<file path="src/rtl/seq_alu.sv">
// Sequential ALU: single-cycle logic/arith/shift ops, iterative signed
// multiply and restoring divide (one bit per cycle), sign fix-up in FIX.
module seq_alu #(
  parameter int WIDTH = 32,
  parameter int SHW   = $clog2(WIDTH)
) (
  input  logic             clock,
  input  logic             clear,
  input  logic             start,
  input  logic [3:0]       op,
  input  logic [WIDTH-1:0] a,
  input  logic [WIDTH-1:0] b,
  output logic             busy,
  output logic             done,
  output logic [WIDTH-1:0] result_lo,
  output logic [WIDTH-1:0] result_hi,
  output logic             div_zero,
  output logic             illegal_op
);

  localparam logic [3:0] OP_AND = 4'd0,  OP_OR   = 4'd1,  OP_ADD = 4'd2,
                         OP_SUB = 4'd3,  OP_NEG  = 4'd4,  OP_NOT = 4'd5,
                         OP_SHR = 4'd6,  OP_SHRA = 4'd7,  OP_SHL = 4'd8,
                         OP_ROR = 4'd9,  OP_ROL  = 4'd10, OP_MUL = 4'd11,
                         OP_DIV = 4'd12;
  localparam logic [SHW-1:0] LAST = SHW'(WIDTH - 1);

  typedef enum logic [1:0] {IDLE, CALC, FIX, DONE} state_t;

  state_t state, state_nx;

  // operation context latched on the accepting edge
  logic             is_mul;   // 1: MUL, 0: DIV (only meaningful in CALC/FIX)
  logic             sa, sb;   // operand signs
  logic             b_zero;
  logic [WIDTH-1:0] a_l;
  logic [WIDTH-1:0] md;       // MUL: |a| multiplicand; DIV: |b| divisor
  logic [WIDTH-1:0] hi_r;     // MUL: partial product high; DIV: remainder
  logic [WIDTH-1:0] lo_r;     // MUL: multiplier / product low; DIV: quotient
  logic [SHW-1:0]   cnt;

  logic [WIDTH-1:0] abs_a, abs_b;
  logic [WIDTH-1:0] single_lo;
  logic [2*WIDTH-1:0] dbl;
  logic [SHW-1:0]   sh;
  logic             is_iter, is_illegal;

  logic [WIDTH:0]   mul_sum;
  logic [WIDTH-1:0] mul_hi_n, mul_lo_n;
  logic [WIDTH-1:0] rem_sh;
  logic [WIDTH:0]   diff;
  logic [WIDTH-1:0] div_r_n, div_q_n;
  logic [2*WIDTH-1:0] prod_fix;
  logic [WIDTH-1:0] quo_fix, rem_fix;

  assign busy = (state != IDLE);
  assign done = (state == DONE);

  assign abs_a      = a[WIDTH-1] ? -a : a;
  assign abs_b      = b[WIDTH-1] ? -b : b;
  assign is_iter    = (op == OP_MUL) || (op == OP_DIV);
  assign is_illegal = (op > OP_DIV);

  // single-cycle datapath straight from the ports
  always_comb begin
    single_lo = '0;
    sh        = b[SHW-1:0];
    dbl       = {a, a};
    case (op)
      OP_AND:  single_lo = a & b;
      OP_OR:   single_lo = a | b;
      OP_ADD:  single_lo = a + b;
      OP_SUB:  single_lo = a - b;
      OP_NEG:  single_lo = -b;
      OP_NOT:  single_lo = ~b;
      OP_SHR:  single_lo = a >> sh;
      OP_SHRA: single_lo = $unsigned($signed(a) >>> sh);
      OP_SHL:  single_lo = a << sh;
      OP_ROR:  single_lo = WIDTH'(dbl >> sh);
      OP_ROL:  single_lo = WIDTH'((dbl << sh) >> WIDTH);
      default: single_lo = '0;
    endcase
  end

  // one iteration of shift-add multiply and restoring divide on magnitudes
  always_comb begin
    mul_sum  = lo_r[0] ? ({1'b0, hi_r} + {1'b0, md}) : {1'b0, hi_r};
    mul_hi_n = mul_sum[WIDTH:1];
    mul_lo_n = {mul_sum[0], lo_r[WIDTH-1:1]};
    // remainder stays below |b| <= 2^(WIDTH-1), so its top bit is free
    rem_sh   = {hi_r[WIDTH-2:0], lo_r[WIDTH-1]};
    diff     = {1'b0, rem_sh} - {1'b0, md};
    if (!diff[WIDTH]) begin
      div_r_n = diff[WIDTH-1:0];
      div_q_n = {lo_r[WIDTH-2:0], 1'b1};
    end else begin
      div_r_n = rem_sh;
      div_q_n = {lo_r[WIDTH-2:0], 1'b0};
    end
  end

  // sign restoration applied in FIX
  always_comb begin
    prod_fix = (sa ^ sb) ? -{hi_r, lo_r} : {hi_r, lo_r};
    quo_fix  = (sa ^ sb) ? -lo_r : lo_r;
    rem_fix  = sa ? -hi_r : hi_r;
  end

  // state register
  always_ff @(posedge clock or posedge clear) begin
    if (clear) state <= IDLE;
    else       state <= state_nx;
  end

  // next-state logic
  always_comb begin
    state_nx = state;
    case (state)
      IDLE: if (start) state_nx = is_iter ? CALC : DONE;
      CALC: if (cnt == LAST) state_nx = FIX;
      FIX:  state_nx = DONE;
      DONE: state_nx = IDLE;
      default: state_nx = IDLE;
    endcase
  end

  // datapath and result registers
  always_ff @(posedge clock or posedge clear) begin
    if (clear) begin
      is_mul     <= 1'b0;
      sa         <= 1'b0;
      sb         <= 1'b0;
      b_zero     <= 1'b0;
      a_l        <= '0;
      md         <= '0;
      hi_r       <= '0;
      lo_r       <= '0;
      cnt        <= '0;
      result_lo  <= '0;
      result_hi  <= '0;
      div_zero   <= 1'b0;
      illegal_op <= 1'b0;
    end else begin
      case (state)
        IDLE: if (start) begin
          if (is_iter) begin
            is_mul <= (op == OP_MUL);
            sa     <= a[WIDTH-1];
            sb     <= b[WIDTH-1];
            b_zero <= (b == '0);
            a_l    <= a;
            hi_r   <= '0;
            cnt    <= '0;
            md     <= (op == OP_MUL) ? abs_a : abs_b;
            lo_r   <= (op == OP_MUL) ? abs_b : abs_a;
          end else begin
            result_lo  <= single_lo;
            result_hi  <= '0;
            div_zero   <= 1'b0;
            illegal_op <= is_illegal;
          end
        end
        CALC: begin
          cnt  <= cnt + 1'b1;
          hi_r <= is_mul ? mul_hi_n : div_r_n;
          lo_r <= is_mul ? mul_lo_n : div_q_n;
        end
        FIX: begin
          illegal_op <= 1'b0;
          if (is_mul) begin
            result_lo <= prod_fix[WIDTH-1:0];
            result_hi <= prod_fix[2*WIDTH-1:WIDTH];
            div_zero  <= 1'b0;
          end else if (b_zero) begin
            result_lo <= '1;
            result_hi <= a_l;
            div_zero  <= 1'b1;
          end else begin
            result_lo <= quo_fix;
            result_hi <= rem_fix;
            div_zero  <= 1'b0;
          end
        end
        default: ;
      endcase
    end
  end

endmodule

</file>
<file path="config.mk">
export PLATFORM = asap7
export DESIGN_NAME = seq_alu
export DESIGN_NICKNAME = d
export VERILOG_FILES = /design/src/rtl/seq_alu.sv
export SDC_FILE = /design/constraint.sdc
export NUM_CORES = 2
export LEC_CHECK = 0
export BUFFER_PORTS_ARGS = -buffer_cell BUFx3_ASAP7_75t_R
export CAP_MARGIN = 0
export CORE_MARGIN = 1
export CORE_UTILIZATION = 55
export CORNER = TC
export CTS_CLUSTER_DIAMETER = 5
export CTS_CLUSTER_SIZE = 24
export DETAILED_ROUTE_END_ITERATION = 12
export PLACE_DENSITY = 0.82
export REMOVE_ABC_BUFFERS = 1
export SYNTH_ARGS = -nofsm -noshare
export SYNTH_HDL_FRONTEND = slang
export SYNTH_SLANG_ARGS = --single-unit
</file>
<file path="constraint.sdc">
# times in ps, capacitances in fF
create_clock -name clock -period 660 [get_ports clock]
set_input_delay 33 -clock clock [delete_from_list [all_inputs] [get_ports clock]]
set_output_delay 33 -clock clock [all_outputs]
set_load 5 [all_outputs]
</file>
After elaboration in Yosys (flattened, before gate mapping) --
Cells that the tools add are included.
Storage, ports and cells: register bits 205, word-level logic and storage cells 109, input port bits 71, output and inout bits 68
Cells by class: muxes and demuxes 44, reduce and logical (&&, ||, !) cells 11, shift operators 5, add/subtract/negate cells 10, order comparisons 1, equality and inequality tests 20, bitwise operators 4
Operators with widths (number):
- $mux 32 | 21
- $pmux 32 s11 | 1
- $pmux 32 s2 | 4
- $neg 32->32 | 4
- $mux 64 | 1
- $neg 64->64 | 1
- $shl 64x5->64 | 1
- $shr 64x5->32 | 1
- $add 32x32->33 | 1
- $mux 33 | 1
- $sub 32x32->33 | 1
- $add 32x32->32 | 1
- $and 32x32->32 | 1
- $logic_not 32->1 | 1
- $not 32->32 | 1
- $or 32x32->32 | 1
- $shl 32x5->32 | 1
- $shr 32x5->32 | 1
- $sshr 32x5->32 | 1
- $sub 32x32->32 | 1
- $eq 4x4->1 const B | 5
- $eq 4x3->1 const B | 4
- $mux 5 | 2
- $pmux 5 s2 | 1
- 19 further kinds | 37

Logic depth before layout (Yosys ltp) --
depth in word-level cells 6, mapped depth 17, mapped depth without buffers 15

Worst setup path before layout --
Ideal clock, no wire load.
path type in2reg, start in b[1], end reg result_lo[27], stages on the path 17, arrival time 560.2 ps, required time 631.6 ps, setup time 28.4 ps, path buffers 4, path slack 71.4 ps, path through BUFx2 -> BUFx2 -> BUFx2 -> BUFx2 -> XNOR2x2 -> FAx1 -> INVx1 -> FAx1 -> MAJx2 -> AO221x1 -> AO221x1 -> AND4x1 -> OR2x2 -> AO221x1 -> XNOR2x2 -> OA21x2 -> AOI221x1
Between the ends: word-level cells in the longest chain between the ends 5, elaborated cells between the ends (all ways) 12, those cells by class add/sub: 3; shift: 5; mux: 4
RTL lines:
- start: declaration | RTL line 12 | input logic [WIDTH-1:0] b,
- $neg 32->32, or another cell as far along | RTL line 74 | OP_NEG: single_lo = -b;
- $pmux 32 s11 (*) | RTL line 69 | case (op)
- $mux 32 (*) | RTL line 146 | if (is_iter) begin
- $mux 32 (*) | RTL line 145 | IDLE: if (start) begin
- $pmux 32 s2 (*) | RTL line 144 | case (state)
- end signal: assignment | RTL line 157 | result_lo <= single_lo;
- end signal: assignment | RTL line 171 | result_lo <= prod_fix[WIDTH-1:0];
- end signal: assignment | RTL line 179 | result_lo <= quo_fix;
- end: declaration | RTL line 15 | output logic [WIDTH-1:0] result_lo,
Every way passes the cells marked *; elsewhere a longest branch is shown, timed or not. The select of a mux whose other input is x is not followed. A chain may end at the register's enable or synchronous reset.

Worst setup path in the final report --
start reg hi_r[0], end reg result_hi[28]
Between the ends: word-level cells in the longest chain between the ends 5, elaborated cells between the ends (all ways) 7, those cells by class add/sub: 2; mux: 5
RTL lines:
- start: declaration | RTL line 38 | logic [WIDTH-1:0] hi_r;
- start signal: assignment | RTL line 165 | hi_r <= is_mul ? mul_hi_n : div_r_n;
- $neg 32->32 | RTL line 106 | rem_fix = sa ? -hi_r : hi_r;
- $mux 32 | RTL line 106
- $mux 32 | RTL line 174 | end else if (b_zero) begin
- $mux 32 (*) | RTL line 170 | if (is_mul) begin
- $pmux 32 s2 (*) | RTL line 144
- end signal: assignment | RTL line 172 | result_hi <= prod_fix[2*WIDTH-1:WIDTH];
- end signal: assignment | RTL line 176 | result_hi <= a_l;
- end signal: assignment | RTL line 180 | result_hi <= rem_fix;
- end: declaration | RTL line 16 | output logic [WIDTH-1:0] result_hi,
Every way passes the cells marked *; elsewhere a longest branch is shown, timed or not.

==> impl_metrics.ini <==
[worst_setup_path]
arrival_ps = 693
path_cells = AND3x1 > AND2x2 > AND5x1 > AND5x1 > AND5x1 > AND4x1 > AND5x1 > NOR2x1 > XNOR2x2 > OA211x2 > AO21x1 > AO32x1
r2r_cells = 12
crit_cells = 12
worstSetupEndpoint = result_hi[28]
worst_path_most_repeated_cell = AND5x1
critical-path-top-delay-family = simple AND/OR/NAND/NOR gates
slowest_stage = DFFASRHQNx1
critPathCaptureType = flip-flop
cp-startpoint = hi_r[0]
crit_path_start_kind = flip-flop
r2r-end = result_hi[28]
path_max_fanout = 13
crit_required_ps = 748
worst-path-buf-inv = 0
slowest_delay_ps = 106
r2r_setup_slack_ps = 54
criticalPathCategory = reg -> reg
rr_startpoint = hi_r[0]

[drt]
post_drt_wl_per_cell_um = 3.07
m4WireLength_um = 2210
postRouteAntennaNets = 0
top_layer = M7
avgViaCountPerCell = 8.99
drt-m2-wl_um = 3800
wirelength_um = 13200
vias = 38800
first_iter_violations = 1560
drc = 0
m3_length_um = 6550
dr.pass1.iters = 5

[timing]
whs_ps = 3.85
maxSlewViolCount = 0
min_period_ps = 606
tightest_slew_ps = 251
setup_viol = 0
fin_skew_ps = 13.3
finalSetupTns_ps = 0
slew_headroom_pct = 21.5
final_hold_viol_count = 0
grt_setup_unrepaired = false
timing.final.crit_share_pct = 91.8
fmax_mhz = 1650

[power_and_ir_drop]
p_leak_nw = 367
power.density_nw_per_um2 = 9950
sw_frac_of_total_pct = 43.4
switching_power_mw = 2.05
internal_power_mw = 2.67
irDropWorstVdd_mv = 4.17
pwr-share-comb_pct = 69.6
clkPwrFrac_pct = 11.5
power_frac_seq_pct = 18.8

[synth]
ys_types = 43
syn_avg_cell_area_um2 = 0.115
synth_top_area_share_pct = 17.4
synth_area_leader_cell = DFFASRHQNx1
synth_area_um2 = 446
netlist_instances = 3873
synth_area_leaders = DFFASRHQNx1 17%, XNOR2x2 12%, AO21x1 8.8%
ys_warn_count = 1
seq_area_frac_synth_pct = 17.4
synth_seq_cells = 204

[min_path]
hold_path.class = in -> reg

[grt]
grt_pass1_vias = 32600
grt_first_pass_wirelength_um = 19000
grt_overflow = 0
grt_max_degree = 126
groute.usage.overall_pct = 16.4

[floorplan]
core-area_um2 = 805
die_width_um = 30.5
ios = 139
die_h_um = 30.5
num_rows = 105
initial_core_util_pct = 55.3
die_area_um2 = 928

[layout]
nFillCells = 4307
finish.utilization_pct = 58.9
area_growth_pct = 6.34
final_cell_mix = 449 x AO21x1, 350 x NAND2x1, 322 x XNOR2x2
antenna_cells = 0
drive_above_1_share_pct = 41.4
nets = 4106
final_common_cell = AO21x1

[place]
routabilityCongestion = 0.729
post-dp-hpwl_um = 10000
io_buffers = 138

[job]
drv_cap = 0

[clock_network]
cts_tree = done
cts_resized = 0
clockRootBuffer = BUFx8
clkSinkCount = 204
worstSkewPairLatency_ps = 105
cts_made_buffers = 29
clkTransAtPathRegs_ps = 12
clockBufferDepth = 3
h-tree-depth = 1
postCtsSetupRepairBufs = 0

[outcome]
status = finished clean
-- how the worst min path moves through the flow --
stage / start / endpoint / slack [ps] / depth (start not counted)
2_1_floorplan: a[10] / a_l[10] / 44 / 1
3_3_place_gp: result_lo[0] / result_lo[0] / 57 / 1
3_5_place_dp: clear / cnt[0] / 57 / 2
4_1_cts: a[0] / a_l[0] / 1 / 4
5_1_grt: start / state[0] / 0.4 / 4
6_report: a[9] / a_l[9] / 4 / 4
-- synthesized netlist by cell type --
cell / count
OR4x1: 36
TIEHIx1: 1
XOR2x2: 44
AOI22x1: 10
AO32x1: 57
OR5x1: 12
OR3x1: 151
NAND3x1: 6
XNOR2x2: 322
OA21x2: 238
BUFx2: 353
AO21x1: 449
MAJx2: 55
FAx1: 4
AO211x2: 8
OA221x2: 2
OR2x2: 93
OA31x2: 12
AOI221x1: 11
AND5x1: 18
AO222x2: 8
AO31x2: 5
NAND2x1: 350
AOI211x1: 11
AND4x1: 53
OA222x2: 2
OAI21x1: 90
BUFx3: 7
AND3x1: 117
OA211x2: 272
OA22x2: 27
OA33x2: 2
AND2x2: 246
AO22x1: 20
INVx1: 286
OAI22x1: 29
AO221x1: 43
NOR2x1: 139
AOI21x1: 66
NOR3x1: 6
DFFASRHQNx1: 204
OR4x2: 2
XNOR2x1: 6
-- power by group through the flow --
stage               Clock (mW)  Combinational [mW]  Sequential, mW
floorplan                    0                2.70           0.890
global placement             0                3.20           0.885
detailed placement           0                3.23           0.888
CTS                      0.544                3.25           0.882
global route             0.559                3.38           0.900
finish                   0.544                3.29           0.888
-- final cells by class --
class | count | area [um2] | share of cell area [%]
sequential | 204 | 77.3 | 16.3
clock buffer | 35 | 9.77 | 2.06
tap | 263 | 7.67 | 1.62
clock inverter | 19 | 3.44 | 0.726
timing repair buffer | 284 | 24.8 | 5.23
tie | 204 | 8.92 | 1.88
multi-input combinational | 3022 | 329 | 69.5
inverter | 286 | 12.6 | 2.66
-- layer usage --
layer,up-vias,track usage [%]
M1,13700,-
M2,20900,35.7
M3,3772,34.4
M4,447,4.44
M5,26,4.96
M6,6,0.0336
M7,-,0.282
-- flip-flops by register name (all words and copies together) (netlist names) --
| register | flops |
|---|---|
| result_lo | 32 |
| div_zero | 1 |
| a_l | 31 |
| sa | 1 |
| result_hi | 32 |
| hi_r | 32 |
| b_zero | 1 |
| md | 32 |
| cnt | 5 |
| is_mul | 1 |
| sb | 1 |
| lo_r | 32 |
| illegal_op | 1 |
| state | 2 |
-- kinds of logic after synthesis --
| family | after synthesis | share of synthesized area [%] |
|---|---|---|
| other | 1 | 0.00982 |
| AND/OR/NAND/NOR | 1229 | 24.8 |
| adder cells (fa/ha/maj) | 59 | 1.80 |
| AO/OA/AOI/OAI | 1362 | 33.9 |
| flip-flops | 204 | 17.4 |
| XOR/XNOR | 372 | 13.4 |
| buffers and inverters | 646 | 8.72 |
-- tightest hold or removal path: cells and delay by family --
kind	cells	cell delay (ps)
and+or+nand+nor	1	27
buffers and inverters	2	39
AOI/OAI and AO/OA	1	16
-- stage by stage --
step / setup slack (ps) / cells / total power [mW] / cell area, um2
floorplan: -238 / 3716 / 3.59 / 428
global placement: 68.6 / 4193 / 4.09 / 455
detailed placement: 64.1 / 4193 / 4.12 / 455
CTS: 55.6 / 4316 / 4.67 / 473
global route: 42.2 / 4317 / 4.84 / 474
finish: 54.3 / 4317 / 4.72 / 474
-- what timing repair did --
item	4_1_cts	5_1_grt
endpoints found under the setup margin	0	0
hold endpoints to repair	84	0
hold buffers	69	0
No activity file was read; power rests on OpenSTA's default activity.
